## config.mk

```make
export PLATFORM = ihp-sg13g2
export DESIGN_NAME = qr_row_sched
export DESIGN_NICKNAME = d
export VERILOG_FILES = /design/src/rtl/qr_pkg.sv /design/src/rtl/qr_skew_line.sv /design/src/rtl/qr_row_sched.sv
export SDC_FILE = /design/constraint.sdc
export NUM_CORES = 1
export LEC_CHECK = 0
export CAP_MARGIN = 20
export CORE_MARGIN = 18
export CORE_UTILIZATION = 35
export CTS_CLUSTER_SIZE = 5
export DETAILED_ROUTE_END_ITERATION = 8
export DONT_BUFFER_PORTS = 1
export PLACE_DENSITY = 0.6
export SYNTH_ARGS = -nofsm -noshare
export SYNTH_HDL_FRONTEND = slang
export SYNTH_HIERARCHICAL = 1
export SYNTH_SLANG_ARGS = --single-unit
```

## constraint.sdc

```tcl
create_clock -name clk -period 1.8 [get_ports clk]
set_clock_uncertainty 0.05 [all_clocks]
set_input_delay 0.36 -clock clk [delete_from_list [all_inputs] [get_ports clk]]
set_output_delay 0.36 -clock clk [all_outputs]
set_load 0.005 [all_outputs]
```

## src/rtl/qr_pkg.sv

```systemverilog
// Shared definitions for the QR row scheduler: default operand width,
// controller state encoding, packed-row column helper and fixed-point
// constants for the (20,10) operand format.
package qr_pkg;

  localparam int DATA_WIDTH = 20;
  localparam int D_WIDTH    = DATA_WIDTH;
  localparam int FRAC_BITS  = 10;

  localparam logic [D_WIDTH-1:0] FP_ONE  = D_WIDTH'(1 << FRAC_BITS);
  localparam logic [D_WIDTH-1:0] FP_ZERO = '0;

  typedef enum logic [1:0] {
    S_IDLE  = 2'd0,
    S_FEED  = 2'd1,
    S_FLUSH = 2'd2,
    S_OUT   = 2'd3
  } sched_state_t;

  // LSB position of column col in a row packed as col*width
  function automatic int col_lsb(input int col, input int width);
    return col * width;
  endfunction

endpackage

```

## src/rtl/qr_skew_line.sv

```systemverilog
// Column skew for one systolic row. An accepted row lands in column 0 on
// the cycle after acceptance; each further column is loaded one cycle after
// its left neighbour. Every column register holds until its own next strobe,
// so a cell never sees its operand change early.
module qr_skew_line #(
  parameter int DATA_WIDTH = 20,
  parameter int N_COL      = 4
) (
  input  logic                        clk,
  input  logic                        rst,
  input  logic                        load,
  input  logic                        load_init,
  input  logic [N_COL*DATA_WIDTH-1:0] row_in,
  output logic [N_COL*DATA_WIDTH-1:0] cell_a,
  output logic [N_COL-1:0]            cell_vld,
  output logic [N_COL-1:0]            cell_init
);
  import qr_pkg::*;

  // Columns 1..N_COL-1 are consumed later than the accept cycle, so keep a
  // copy of them (and the first-row flag) until the next accepted row.
  logic [(N_COL-1)*DATA_WIDTH-1:0] row_lat;
  logic                            init_lat;

  // latch the upper columns and the first-row flag on every accepted row
  always_ff @(posedge clk) begin
    if (rst) begin
      row_lat  <= '0;
      init_lat <= 1'b0;
    end else if (load) begin
      row_lat  <= row_in[N_COL*DATA_WIDTH-1:DATA_WIDTH];
      init_lat <= load_init;
    end
  end

  for (genvar j = 0; j < N_COL; j++) begin : g_col
    logic                  fire;
    logic                  init_src;
    logic [DATA_WIDTH-1:0] src;
    logic [DATA_WIDTH-1:0] a_q;
    logic                  vld_q;
    logic                  init_q;

    if (j == 0) begin : g_head
      assign fire     = load;
      assign init_src = load_init;
      assign src      = row_in[col_lsb(0, DATA_WIDTH) +: DATA_WIDTH];
    end else begin : g_tail
      assign fire     = cell_vld[j-1];
      assign init_src = init_lat;
      assign src      = row_lat[col_lsb(j-1, DATA_WIDTH) +: DATA_WIDTH];
    end

    // per-column operand register with its one-cycle strobe and first-row flag
    always_ff @(posedge clk) begin
      if (rst) begin
        a_q    <= '0;
        vld_q  <= 1'b0;
        init_q <= 1'b0;
      end else begin
        vld_q  <= fire;
        init_q <= fire & init_src;
        if (fire) begin
          a_q <= src;
        end
      end
    end

    assign cell_a[col_lsb(j, DATA_WIDTH) +: DATA_WIDTH] = a_q;
    assign cell_vld[j]  = vld_q;
    assign cell_init[j] = init_q;
  end

endmodule

```

## src/rtl/qr_row_sched.sv

```systemverilog
// Row sequencer for one Givens-rotation QR systolic row (GG cell + GR cells).
// Accepts N_ROW host rows paced ITER cycles apart, skews them across the
// cells, waits for the last column to finish rotating, then hands the R row
// to the host.
//
// Optional feature: define QR_ROW_SCHED_PERF_EN to add a 32-bit saturating
// cycle counter output (cyc_cnt) covering start to done.
//
// state   | meaning
// S_IDLE  | waiting for start, outputs idle
// S_FEED  | accepting rows, one per ITER cycles
// S_FLUSH | last row in flight, waiting for last column + ITER
// S_OUT   | R row presented, waiting for r_ready
module qr_row_sched #(
  parameter int DATA_WIDTH = qr_pkg::D_WIDTH,
  parameter int N_COL      = 4,
  parameter int N_ROW      = 8,
  parameter int ITER       = 12
) (
  input  logic                        clk,
  input  logic                        rst,
  input  logic                        start,
  input  logic                        in_valid,
  output logic                        in_ready,
  input  logic [N_COL*DATA_WIDTH-1:0] in_row,
  output logic [N_COL*DATA_WIDTH-1:0] cell_a,
  output logic [N_COL-1:0]            cell_vld,
  output logic [N_COL-1:0]            cell_init,
  input  logic [N_COL*DATA_WIDTH-1:0] r_in,
  output logic [N_COL*DATA_WIDTH-1:0] r_out,
  output logic                        r_valid,
  input  logic                        r_ready,
  output logic                        busy,
  output logic                        done
`ifdef QR_ROW_SCHED_PERF_EN
  ,
  output logic [31:0]                 cyc_cnt
`endif
);
  import qr_pkg::*;

  localparam int PH_W = $clog2(ITER + N_COL);
  localparam int RC_W = $clog2(N_ROW + 1);

  localparam logic [PH_W-1:0] PH_ITER  = PH_W'(ITER);
  // In FLUSH the phase counter restarts at 0 on the cycle after the last
  // accept, so this value marks the last column's strobe plus ITER cycles.
  localparam logic [PH_W-1:0] PH_FLUSH = PH_W'(ITER + N_COL - 1);
  localparam logic [RC_W-1:0] LAST_ROW = RC_W'(N_ROW - 1);

  sched_state_t    state_q;
  sched_state_t    state_d;
  logic [PH_W-1:0] phase_cnt;
  logic [RC_W-1:0] row_cnt;

  logic start_go;
  logic accept;
  logic last_accept;
  logic flush_end;
  logic r_xfer;

  // state register
  always_ff @(posedge clk) begin
    if (rst) begin
      state_q <= S_IDLE;
    end else begin
      state_q <= state_d;
    end
  end

  // next-state decode and handshake outputs
  always_comb begin
    state_d     = state_q;
    in_ready    = 1'b0;
    busy        = (state_q != S_IDLE);
    r_valid     = (state_q == S_OUT);
    start_go    = 1'b0;
    accept      = 1'b0;
    last_accept = 1'b0;
    flush_end   = 1'b0;
    r_xfer      = 1'b0;
    case (state_q)
      S_IDLE: begin
        start_go = start;
        if (start) begin
          state_d = S_FEED;
        end
      end
      S_FEED: begin
        in_ready    = (phase_cnt == '0) || (phase_cnt == PH_ITER);
        accept      = in_ready && in_valid;
        last_accept = accept && (row_cnt == LAST_ROW);
        if (last_accept) begin
          state_d = S_FLUSH;
        end
      end
      S_FLUSH: begin
        flush_end = (phase_cnt == PH_FLUSH);
        if (flush_end) begin
          state_d = S_OUT;
        end
      end
      S_OUT: begin
        r_xfer = r_ready;
        if (r_ready) begin
          state_d = S_IDLE;
        end
      end
      default: state_d = S_IDLE;
    endcase
  end

  // row pacing and row count; both restart at every start
  always_ff @(posedge clk) begin
    if (rst) begin
      phase_cnt <= '0;
      row_cnt   <= '0;
    end else if (start_go) begin
      phase_cnt <= '0;
      row_cnt   <= '0;
    end else if (accept) begin
      row_cnt   <= row_cnt + RC_W'(1);
      phase_cnt <= last_accept ? '0 : PH_W'(1);
    end else if ((state_q == S_FEED) && (phase_cnt != '0) && (phase_cnt != PH_ITER)) begin
      phase_cnt <= phase_cnt + PH_W'(1);
    end else if ((state_q == S_FLUSH) && !flush_end) begin
      phase_cnt <= phase_cnt + PH_W'(1);
    end
  end

  // result capture and completion pulse
  always_ff @(posedge clk) begin
    if (rst) begin
      r_out <= '0;
      done  <= 1'b0;
    end else begin
      done <= r_xfer;
      if (flush_end) begin
        r_out <= r_in;
      end
    end
  end

`ifdef QR_ROW_SCHED_PERF_EN
  // start-to-done cycle count, saturating, frozen while idle
  always_ff @(posedge clk) begin
    if (rst) begin
      cyc_cnt <= '0;
    end else if (start_go) begin
      cyc_cnt <= 32'd1;
    end else if (busy && (cyc_cnt != '1)) begin
      cyc_cnt <= cyc_cnt + 32'd1;
    end
  end
`endif

  qr_skew_line #(
    .DATA_WIDTH(DATA_WIDTH),
    .N_COL     (N_COL)
  ) u_skew (
    .clk      (clk),
    .rst      (rst),
    .load     (accept),
    .load_init(row_cnt == '0),
    .row_in   (in_row),
    .cell_a   (cell_a),
    .cell_vld (cell_vld),
    .cell_init(cell_init)
  );

endmodule

```

Word-level counts from Yosys, hierarchy flattened
Index checks and enable logic that the tools add are counted.
{"block": "op_classes", "shifts": 0, "bitwise_logic": 5, "multipliers": 0, "reduce_logical": 16, "mux": 14, "n_div": 0, "n_addsub": 2, "magnitude_cmp": 0, "n_eq_ne": 11}
{"operator": "4-bit 2-to-1 mux", "n": 3}
{"operator": "4-bit by 1-bit adder with 4-bit output, second input constant", "n": 2}
{"operator": "4-bit equality test, second input constant", "n": 2}
{"operator": "4-bit logical NOT", "n": 2}
{"operator": "2-bit 2-to-1 mux", "n": 4}
{"operator": "2-bit one-hot mux with 4 select lines", "n": 1}
{"operator": "1-bit 2-to-1 mux", "n": 6}
{"operator": "2-bit != test, second input constant", "n": 3}
{"operator": "1-bit logical AND", "n": 5}
{"operator": "1-bit AND", "n": 4}
{"operator": "2-bit equality test, second input constant", "n": 2}
{"operator": "4-bit by 3-bit equality test with 1-bit output, second input constant", "n": 1}
{"operator": "4-bit != test, second input constant", "n": 1}
{"operator": "4-bit AND reduction", "n": 1}
{"operator": "4-bit nonzero test", "n": 1}
{"operator": "2-bit OR reduction", "n": 2}
{"operator": "3-bit nonzero test", "n": 1}
{"operator": "2-bit by 1-bit equality test with 1-bit output, second input constant", "n": 1}
{"operator": "2-bit logical NOT", "n": 1}
{"operator": "2-bit by 1-bit != test with 1-bit output, second input constant", "n": 1}
{"operator": "2-bit nonzero test", "n": 1}
{"operator": "1-bit logical NOT", "n": 1}
{"operator": "1-bit logical OR", "n": 1}
{"operator": "1-bit NOT", "n": 1}
{"block": "totals", "memories": 0, "register_bits": 240, "latchBits": 0, "word_cells": 67, "mem_bits_ro": 0, "input_bits": 165, "ramBits": 0, "output_inout_bits": 172}

Logic depth before layout (Yosys ltp)
Gate-level depths: netlist of run 1.
{"block": "logic_depth", "depth_word": 7, "mapped_depth": 9, "ltp_nobuf": 5}

By module
Netlist of run 1, hierarchy kept.
{"mod": "qr_skew_line", "cells_per_inst": 640, "seq_area_each_um2": 7299.3, "area_per_inst_um2": 12822.4, "instances": 1}
{"mod": "qr_row_sched", "cells_per_inst": 429, "seq_area_each_um2": 4458.0, "area_per_inst_um2": 7308.4, "instances": 1}

Worst setup path before layout of run 1
OpenSTA, ideal clock, no wires.
{"block": "synth_path", "path_type": "register -> register", "from": "register state_q[0]", "to": "register u_skew.row_lat[10]", "setup_time_ns": 0.122, "required_time_ns": 1.628, "path_buffers": 4, "synth_period_minus_slack_ns": 1.318, "stages_incl_launch_ff": 10, "path_slack_ns": 0.482, "arrival_ns": 1.146, "path_cell_list": "dfrbpq_1 -> buf_8 -> nor2b_2 -> nand4_1 -> inv_1 -> buf_16 -> buf_16 -> buf_16 -> nand2_2 -> a21oi_2"}
{"block": "synth_via", "elab_chain_cells": 2}
{"item": "start, declared", "line": "qr_row_sched.sv:51", "rtl": "sched_state_t state_q;"}
{"item": "start signal, assigned", "line": "qr_row_sched.sv:67", "rtl": "state_q <= state_d;"}
{"item": "2-bit by 1-bit equality test with 1-bit output", "line": "qr_row_sched.sv:82", "rtl": "case (state_q)"}
{"item": "1-bit 2-to-1 mux", "line": "qr_row_sched.sv:82"}
{"item": "named net accept", "line": "qr_row_sched.sv:57", "rtl": "logic accept;"}
{"item": "end signal, assigned", "line": "qr_skew_line.sv:31", "rtl": "row_lat <= row_in[N_COL*DATA_WIDTH-1:DATA_WIDTH];"}
{"item": "end, declared", "line": "qr_skew_line.sv:22", "rtl": "logic [(N_COL-1)*DATA_WIDTH-1:0] row_lat;"}
The timed path passes the listed nets, and every way through them passes these cells.
A chain may end at the register's enable or synchronous reset.

Final worst setup path of run 1
{"block": "layout_path", "from": "register phase_cnt[0]", "to": "register r_out[35]"}
{"block": "layout_via", "elab_chain_cells": 2}
{"item": "start, declared", "line": "qr_row_sched.sv:53", "rtl": "logic [PH_W-1:0] phase_cnt;"}
{"item": "start signal, assigned", "line": "qr_row_sched.sv:123", "rtl": "phase_cnt <= last_accept ? '0 : PH_W'(1);"}
{"item": "start signal, assigned", "line": "qr_row_sched.sv:125", "rtl": "phase_cnt <= phase_cnt + PH_W'(1);"}
{"item": "start signal, assigned", "line": "qr_row_sched.sv:127", "rtl": "phase_cnt <= phase_cnt + PH_W'(1);"}
{"item": "4-bit equality test", "line": "qr_row_sched.sv:98", "rtl": "flush_end = (phase_cnt == PH_FLUSH);"}
{"item": "1-bit 2-to-1 mux", "line": "qr_row_sched.sv:82"}
{"item": "end signal, assigned", "line": "qr_row_sched.sv:139", "rtl": "r_out <= r_in;"}
{"item": "end, declared", "line": "qr_row_sched.sv:30", "rtl": "output logic [N_COL*DATA_WIDTH-1:0] r_out,"}
Every way passes these cells.

==> results of run 1 <==
[cells by family (layout without fill, tap and decap cells)]
logic type | Yosys count | count (layout) | share of synthesized area [%]
xor+xnor | 6 | 6 | 0.4326
flops | 240 | 240 | 58.40
compound gates | 233 | 233 | 12.38
mux | 2 | 2 | 0.2794
simple gates | 491 | 491 | 20.65
other cells | 2 | 240 | 0.07210
buf+inv | 95 | 148 | 7.778
[synth_stat cells]
| cell type | number | area share (%) |
|---|---|---|
| nand2_1 | 233 | 8.4 |
| mux2_1 | 1 | 0.090 |
| a21o_1 | 1 | 0.063 |
| buf_1 | 19 | 0.68 |
| a21oi_1 | 157 | 7.1 |
| buf_8 | 19 | 2.2 |
| nand2_2 | 69 | 3.7 |
| buf_16 | 10 | 2.3 |
| nor2b_2 | 2 | 0.13 |
| xor2_1 | 1 | 0.072 |
| buf_4 | 23 | 1.7 |
| nor2_1 | 13 | 0.47 |
| nor3_1 | 3 | 0.14 |
| and2_1 | 8 | 0.36 |
| o21ai_1 | 6 | 0.27 |
| or2_1 | 1 | 0.045 |
| nand3_1 | 4 | 0.18 |
| buf_2 | 17 | 0.77 |
| tiehi | 2 | 0.072 |
| nor4_1 | 2 | 0.11 |
| inv_1 | 7 | 0.19 |
| nor3_2 | 1 | 0.081 |
| dfrbpq_1 | 240 | 58 |
| nand2b_1 | 144 | 6.5 |
| nor2b_1 | 8 | 0.36 |
| xnor2_1 | 5 | 0.36 |
| a21oi_2 | 69 | 5.0 |
| mux4_1 | 1 | 0.19 |
| nand4_1 | 3 | 0.16 |
[per-stage QoR]
step	instance area, um2	utilization (%)	setup WS [ns]
final	23380	40.99	0.2596
after global placement	20990	36.80	0.3325
after global routing	23380	40.99	0.1063
after floorplan	21860	-	0.4824
after detailed placement	20990	36.80	0.2745
after CTS	23380	40.99	0.2450
[path summary, 6_finish.rpt]
| check | startpoint | to | slack [ns] | cells after the start |
|---|---|---|---|---|
| setup / recovery | phase_cnt[0] | r_out[35] | 0.26 | 6 |
| hold / removal | rst | r_out[56] | 0.07 | 1 |
| setup reg to reg | phase_cnt[0] | r_out[35] | 0.26 | 6 |
| hold reg to reg | u_skew/row_lat[36] | u_skew/g_col[2].a_q[16] | 0.24 | 2 |
[area by class of cell]
| cell class | count | area share, % |
|---|---|---|
| inverter | 7 | 0.1630 |
| sequential | 240 | 50.28 |
| timing repair buffer | 84 | 2.832 |
| clock buffer | 57 | 10.22 |
| tie | 240 | 7.449 |
| multi-input combinational | 732 | 29.05 |
[routing by layer]
metal   vias up  GRT usage (%)  routed length [um]  share of wire [%]
Metal5        -              0                  14              0.035
Metal3       59          11.30               18630                 47
Metal1     3998              -                   -                  -
Metal4        4              0                 190               0.48
Metal2     3362          15.67               20760                 52
[sequential cells by signal, indices dropped and copies added, names as in the netlist]
name and flops:
r_out 80, u_skew/g_col.a_q 80, u_skew/row_lat 60, phase_cnt 4
row_cnt 4, u_skew/g_col.init_q 4, u_skew/g_col.vld_q 4, state_q 2
done 1, u_skew/g_col.init_src 1
[power breakdown]
part           switching [uW]  internal [uW]
sequential               36.5           7340
combinational             175            124
clock                    1820           4210
[worst max-delay path, cell delays in order (launching register included)]
cell      delay [ns]
dfrbpq_1        0.24
nand4_1         0.24
nor2_1          0.30
buf_1           0.21
buf_1           0.19
nand2_1         0.10
a21oi_1         0.07
==> flow_summary_export.csv, run 1 <==
group,metric,value,unit
clock_tree,cts_hold_buf,0,
clock_tree,cts.sinks,240,
die,die-area,0.07608,mm2
clock_tree,path_clk_slew,0.02,ns
clock_tree,numCtsBuffers,57,
clock_tree,cts_tree,"done",
setup_path,worstSetupPathType,"reg2reg",
logic_synthesis,syn_area_per_cell,18.83,um2
clock_tree,clkLatencyLatePin,0.32,ns
setup_path,required,1.93,ns
route,vias_per_cell,5.458,
power_and_ir_drop,ir_drop,0.01861,V
power_and_ir_drop,finalPower,13710,uW
timing,min_period_over_period,85.58,%
setup_path,worstSetupStartpointType,"flip-flop",
timing,slew_headroom,88.59,%
place,dp_hpwl,30390,um
timing,final.setup.tns,0,ns
die,start_util,35.29,%
clock_tree,cts_resized,0,
grt,grt_overflow,0,
logic_synthesis,synth_seq_cells,240,
clock_tree,cts_buffer_depth,3,
die,io_pins,337,
die,core_area,0.05704,mm2
setup_path,cp.arrival,1.67,ns
logic_synthesis,yosysSeqAreaShare,58.40,%
cells_and_area,multi_input_area,0.006793,mm2
timing,min_period,1.540,ns
route,vias,7423,
die,die_h,275.8,um
timing,hold_violations,0,
timing,drv_fanout,0,
clock_tree,cts_setup_buffers,0,
place,port_buffers,0,
cells_and_area,finalNetCount,1527,
cells_and_area,stdcell_count,1360,
timing,setup_violations,0,
timing,hold_slack,0.07412,ns
min_path,min_path_type,"in2reg",
run_status,status,"finished clean",
route,dr.first_iter.drc_count,309,
grt,grt_usage,6.636,%
timing,max_freq,649.2,MHz
timing,finalMaxSlewViolations,0,
route,drc_errors,0,
power_and_ir_drop,p_per_area,586.2,mW/mm2
die,row_count,63,
route,drtAntennaViolNets,0,
cells_and_area,num-fill-cells,3427,
route,routed_wl,39600,um
setup_path,path_max_fanout,8,
timing,rsz0062_at_grt,"no",
job,drv_cap,0,
logic_synthesis,netlist_instances,1069,
route,wire_per_inst,29.12,um
grt,grt_pass1_vias,7661,
cells_and_area,n_antenna_cell,0,
timing,tightest_slew,0.2860,ns
clock_tree,root_buffer,"buf_8",
logic_synthesis,synth_area,0.02013,mm2
power_and_ir_drop,leakagePower,2.231,uW
grt,grt_pass1_wl,58160,um
die,dieWidth,275.8,um
cells_and_area,mostFrequentLayoutCells,"dfrbpq_1 (240), tiehi (240), nand2_1 (233)",
die,taps,0,
place,place.gp.congestion,0.5699,
route,firstDrtPassIters,4,
grt,antenna_found_initial,0,
place,dp_cells,1303,
logic_synthesis,ys_warn_count,4,
grt,grt_max_degree,233,
clock_tree,htreeDepth,3,
setup_path,critPathCaptureType,"flip-flop",
cells_and_area,drive_above_1_share,15.51,%
logic_synthesis,synth_cell_types,29,
cells_and_area,syn_to_final_growth,16.15,%
cells_and_area,regArea,0.01176,mm2
No activity file was read; power rests on OpenSTA's default activity.
==> run 2, diff against run 1 <==
- ABC_AREA: default -> 1
- CTS_CLUSTER_SIZE: 5 -> 6
- PLACE_DENSITY: 0.6 -> 0.59
==> flow_summary_export.csv, run 2 <==
group,metric,value,unit
cells_and_area,finalNetCount,1943,
die,start_util,35.28,%
setup_path,crit_slowest_cell,"dfrbpq_1",
timing,slew_headroom,90.22,%
setup_path,crit_buf_inv,2,
clock_tree,clkLatencyLatePin,0.31,ns
die,taps,0,
setup_path,required,1.94,ns
die,die_h,286.8,um
cells_and_area,n_antenna_cell,0,
cells_and_area,stdcell_count,1776,
logic_synthesis,ys_warn_count,4,
clock_tree,root_buffer,"buf_8",
timing,rsz0062_at_grt,"no",
setup_path,critPathCaptureType,"flip-flop",
min_path,min_to,"u_skew/g_col[3].vld_q",
die,core_area,0.06239,mm2
timing,tightest_slew,0.2451,ns
clock_tree,cts.sinks,240,
route,vias_per_cell,4.809,
route,drc_errors,0,
clock_tree,cts_hold_buf,0,
clock_tree,numCtsBuffers,49,
logic_synthesis,netlist.area_leader.share,53.41,%
setup_path,path_max_fanout,8,
route,metal2Wirelength,22130,um
min_path,hp-start,"rst",
grt,grt_usage,6.708,%
timing,min_period_over_period,80.07,%
timing,worst_slack,0.3587,ns
route,vias,8540,
logic_synthesis,synth_commonest_cells,"nand2_1 (360), inv_1 (312), dfrbpq_1 (240)",
logic_synthesis,syn_area_per_cell,15.25,um2
timing,final.setup.tns,0,ns
route,dr.first_iter.drc_count,348,
setup_path,r2r_end,"u_skew/g_col[0].a_q[17]",
clock_tree,htreeDepth,3,
grt,grt_pass1_vias,8900,
setup_path,reg2reg_from,"phase_cnt[2]",
cells_and_area,final_common_cell,"nand2_1",
cells_and_area,top_regs,"r_out (80), u_skew/g_col.a_q (80), u_skew/row_lat (60)",
power_and_ir_drop,finalPower,16130,uW
power_and_ir_drop,p_per_area,635.0,mW/mm2
clock_tree,cts_buffer_depth,3,
min_path,hold_depth,1,
setup_path,worstSetupPathType,"reg2reg",
grt,antenna_found_initial,0,
logic_synthesis,yosysMostFrequentCell,"nand2_1",
place,dp_slack,0.3302,ns
timing,max_freq,693.8,MHz
clock_tree,cts_setup_buffers,0,
route,metal3WireLength,20210,um
setup_path,worstSetupStartpointType,"flip-flop",
timing,finalMaxSlewViolations,0,
timing,hold_violations,0,
logic_synthesis,synth_cell_types,26,
route,wire_per_inst,24.07,um
place,port_buffers,0,
logic_synthesis,synth_seq_cells,240,
run_status,status,"finished clean",
logic_synthesis,yosysSeqAreaShare,53.41,%
logic_synthesis,synth_area,0.02201,mm2
place,dp_cells,1727,
cells_and_area,syn_to_final_growth,15.38,%
setup_path,slowest_delay,0.24,ns
logic_synthesis,ys.flop_type,"dfrbpq_1",
setup_path,cp.arrival,1.58,ns
grt,grt_overflow,0,
die,io_pins,337,
clock_tree,cts_resized,0,
die,die-area,0.08225,mm2
timing,min_period,1.441,ns
timing,drv_fanout,0,
grt,grt_max_degree,12,
route,firstDrtPassIters,4,
setup_path,reg2reg_depth,8,
power_and_ir_drop,leakagePower,2.423,uW
route,drtAntennaViolNets,0,
place,place.gp.congestion,0.5231,
die,row_count,66,
cells_and_area,drive_above_1_share,13.01,%
die,dieWidth,286.8,um
grt,grt_pass1_wl,63140,um
clock_tree,cts_tree,"done",
power_and_ir_drop,ir_drop,0.01327,V
clock_tree,path_clk_slew,0.02,ns
setup_path,regToRegSetupSlack,0.36,ns
setup_path,cpLargestDelayFamily,"simple AND/OR/NAND/NOR gates",
timing,setup_violations,0,
route,routed_wl,42740,um
logic_synthesis,synthTopCellsByArea,"dfrbpq_1 (53%), nand2_1 (12%), inv_1 (7.7%)",
job,drv_cap,0,
setup_path,crit_chain,"xnor2_1, nand3_1, nor2b_2, buf_1, buf_1, nand2_1, nand2_2, nor2b_2",
route,wl_metal4,401,um
place,dp_hpwl,34660,um
logic_synthesis,synth_largest_area_cell,"dfrbpq_1",
min_path,min_path_type,"in2reg",
logic_synthesis,netlist_instances,1444,
cells_and_area,mostFrequentLayoutCells,"nand2_1 (360), inv_1 (312), dfrbpq_1 (240), tiehi (240), buf_1 (112)",
## run 2: worst reg2reg max path: cells and delay by family, from the launching register on
kind	cells	stage delay (ns)
XOR/XNOR	1	0.13
flip-flops	1	0.24
AND/OR/NAND/NOR	5	0.51
buffers and inverters	2	0.40
## run 2: worst max path at each step
stage / startpoint / end / depth (start not counted)
6_report: phase_cnt[2] / u_skew/g_col[0].a_q[17] / 8
3_3_place_gp: in_valid / u_skew/row_lat[5] / 7
4_1_cts: phase_cnt[2] / u_skew/row_lat[26] / 8
5_1_grt: phase_cnt[2] / u_skew/row_lat[26] / 8
2_1_floorplan: state_q[0] / u_skew/row_lat[19] / 8
3_5_place_dp: phase_cnt[2] / u_skew/row_lat[5] / 8
## run 2: layout make-up
type / instances / area [um2]
flip-flops and latches: 240 / 11760
inverters: 318 / 1780
repair buffers: 124 / 994.3
tie cells: 240 / 1742
multi-input cells: 805 / 7100
clock buffers: 49 / 2027
fillers: 3942 / 36990
## run 2: metal layers
metal	global-route usage [%]	share of wire [%]
Metal5	0	0
Metal4	0	0.94
Metal3	11.28	47
Metal2	15.98	52
## run 2: kinds of logic (layout without fill, tap and decap cells)
group,count (synthesis),after routing,share of synthesized area [%]
and+or+nand+nor,628,628,24.83
buffers and inverters,397,491,14.28
other,2,240,0.06594
xor gates and xnor gates,5,5,0.3297
AOI/OAI and AO/OA,172,172,7.088
DFF,240,240,53.41
## run 2: where the power goes
| group | switching (uW) | internal [uW] |
|---|---|---|
| Combinational | 1160 | 1290 |
| Clock | 1720 | 3580 |
| Sequential | 228 | 8150 |
## run 2: stage by stage
step           hold slack [ns]  instance area [um2]  utilization (%)
2_1_floorplan           0.2213                23740                -
3_3_place_gp            0.2345                23370            37.46
3_5_place_dp            0.2385                23370            37.46
4_1_cts                0.02932                25400            40.71
5_1_grt                0.01251                25400            40.71
6_report               0.05780                25400            40.71
==> run 3, diff against run 2 <==
- clock period: 1.8 -> 1.4 ns (I/O delays scaled with it)
==> flow_summary_export.csv, run 3 (same netlist as run 2, synthesis figures left out) <==
group,metric,value,unit
cells_and_area,final_area,0.02554,mm2
setup_path,required,1.54,ns
clock_tree,cts_buffer_depth,3,
setup_path,reg2reg_depth,9,
clock_tree,numCtsBuffers,49,
cells_and_area,num-fill-cells,3899,
cells_and_area,n_antenna_cell,0,
setup_path,regToRegSetupSlack,0.12,ns
route,wire_per_inst,24.44,um
min_path,min_path_type,"in2reg",
power_and_ir_drop,ir_drop,0.02557,V
timing,min_period_over_period,91.11,%
cells_and_area,drive_above_1_share,14.41,%
clock_tree,cts.sinks,240,
cells_and_area,syn_to_final_growth,16.00,%
cells_and_area,top_regs,"r_out (80), u_skew/g_col.a_q (80), u_skew/row_lat (60)",
timing,min_period,1.276,ns
clock_tree,cts_tree,"done",
cells_and_area,multi_input_area,0.007105,mm2
place,place.gp.congestion,0.5201,
setup_path,slowest_delay,0.24,ns
die,dieWidth,286.8,um
timing,worst_slack,0.1245,ns
timing,drv_fanout,0,
power_and_ir_drop,p_per_area,813.3,mW/mm2
cells_and_area,mostFrequentLayoutCells,"nand2_1 (360), inv_1 (312), dfrbpq_1 (240), tiehi (240), a21oi_1 (90)",
place,dp_hpwl,34460,um
min_path,hold_depth,2,
cells_and_area,utilization,40.93,%
timing,max_freq,784.0,MHz
route,firstDrtPassIters,4,
grt,antenna_found_initial,0,
job,drv_cap,0,
route,vias_per_cell,4.854,
power_and_ir_drop,leakagePower,2.425,uW
clock_tree,path_clk_slew,0.02,ns
die,die_h,286.8,um
setup_path,critPathCaptureType,"flip-flop",
die,die-area,0.08225,mm2
cells_and_area,final_common_cell,"nand2_1",
route,vias,8626,
timing,rsz0062_at_grt,"no",
clock_tree,htreeDepth,3,
timing,setup_violations,0,
place,post_dp_cell_area,0.02345,mm2
clock_tree,clkLatencyLatePin,0.32,ns
cells_and_area,stdcell_count,1777,
die,row_count,66,
setup_path,worstSetupPathType,"reg2reg",
setup_path,crit_chain,"xnor2_1, nand3_1, nor2b_2, buf_8, inv_8, buf_4, buf_1, nand2_1, nor2b_2",
cells_and_area,finalNetCount,1944,
clock_tree,root_buffer,"buf_8",
die,io_pins,337,
grt,grt_max_degree,9,
die,start_util,35.28,%
route,drtAntennaViolNets,0,
grt,grt_usage,6.865,%
setup_path,cpMostUsedCell,"nor2b_2",
timing,finalMaxSlewViolations,0,
route,routed_wl,43420,um
timing,final.setup.tns,0,ns
setup_path,crit_slowest_cell,"dfrbpq_1",
setup_path,worstSetupStartpointType,"flip-flop",
grt,grt_overflow,0,
route,dr.first_iter.drc_count,292,
setup_path,path_max_fanout,8,
run_status,status,"finished clean",
place,port_buffers,0,
timing,hold_violations,0,
place,dp_cells,1725,
grt,grt_pass1_vias,9113,
die,taps,0,
grt,grt_pass1_wl,64660,um
route,drc_errors,0,
place,dp_slack,0.09842,ns
timing,slew_headroom,89.01,%
timing,tightest_slew,0.2756,ns
setup_path,cp.arrival,1.42,ns
cells_and_area,regArea,0.01176,mm2
die,core_area,0.06239,mm2
## run 3: where the power goes
part / switching [uW] / internal (uW)
Clock: 2210 / 4600
Sequential: 297 / 10500
Combinational: 1480 / 1690
## run 3: final cells by class
class,count,area share [%]
inverters,318,6.970
multi-input cells,805,27.82
repair buffers,125,4.405
flip-flops and latches,240,46.04
clock buffers,49,7.937
tie cells,240,6.821
## run 3: what timing repair did
| action | CTS | global route |
|---|---|---|
| endpoints found under the hold margin | 8 | 1 |
| setup buffers | 0 | 0 |
| endpoints found under the setup margin | 0 | 5 |
| gates resized for setup | 0 | 5 |
| hold buffers | 2 | 1 |
## run 3: path summary, 6_finish.rpt
path / end / startpoint
min: r_out[19] / r_in[19]
max reg2reg: u_skew/row_lat[20] / phase_cnt[2]
min reg2reg: r_out[72] / r_out[72]
max: u_skew/row_lat[20] / phase_cnt[2]
## run 3: critical path: cells and delay by family, from the launching register on
| kind | cells | cell delay [ns] |
|---|---|---|
| and+or+nand+nor | 4 | 0.36 |
| buffers and inverters | 4 | 0.35 |
| DFF | 1 | 0.24 |
| xor gates and xnor gates | 1 | 0.13 |
## run 3: layer usage
| layer | global-route usage, % | wire [um] | vias to the layer above |
|---|---|---|---|
| Metal5 | 0 | 46 | - |
| Metal4 | 0 | 324 | 4 |
| Metal3 | 11.80 | 20450 | 41 |
| Metal2 | 16.04 | 22600 | 3732 |
| Metal1 | - | - | 4849 |
## run 3: metrics by stage
step / power, uW / hold WS (ns)
after global routing: 21670 / 0.001848
after detailed placement: 14030 / 0.2443
after global placement: 13980 / 0.2360
after CTS: 20940 / 0.004804
after floorplan: 13520 / 0.2213
final: 20770 / 0.05426
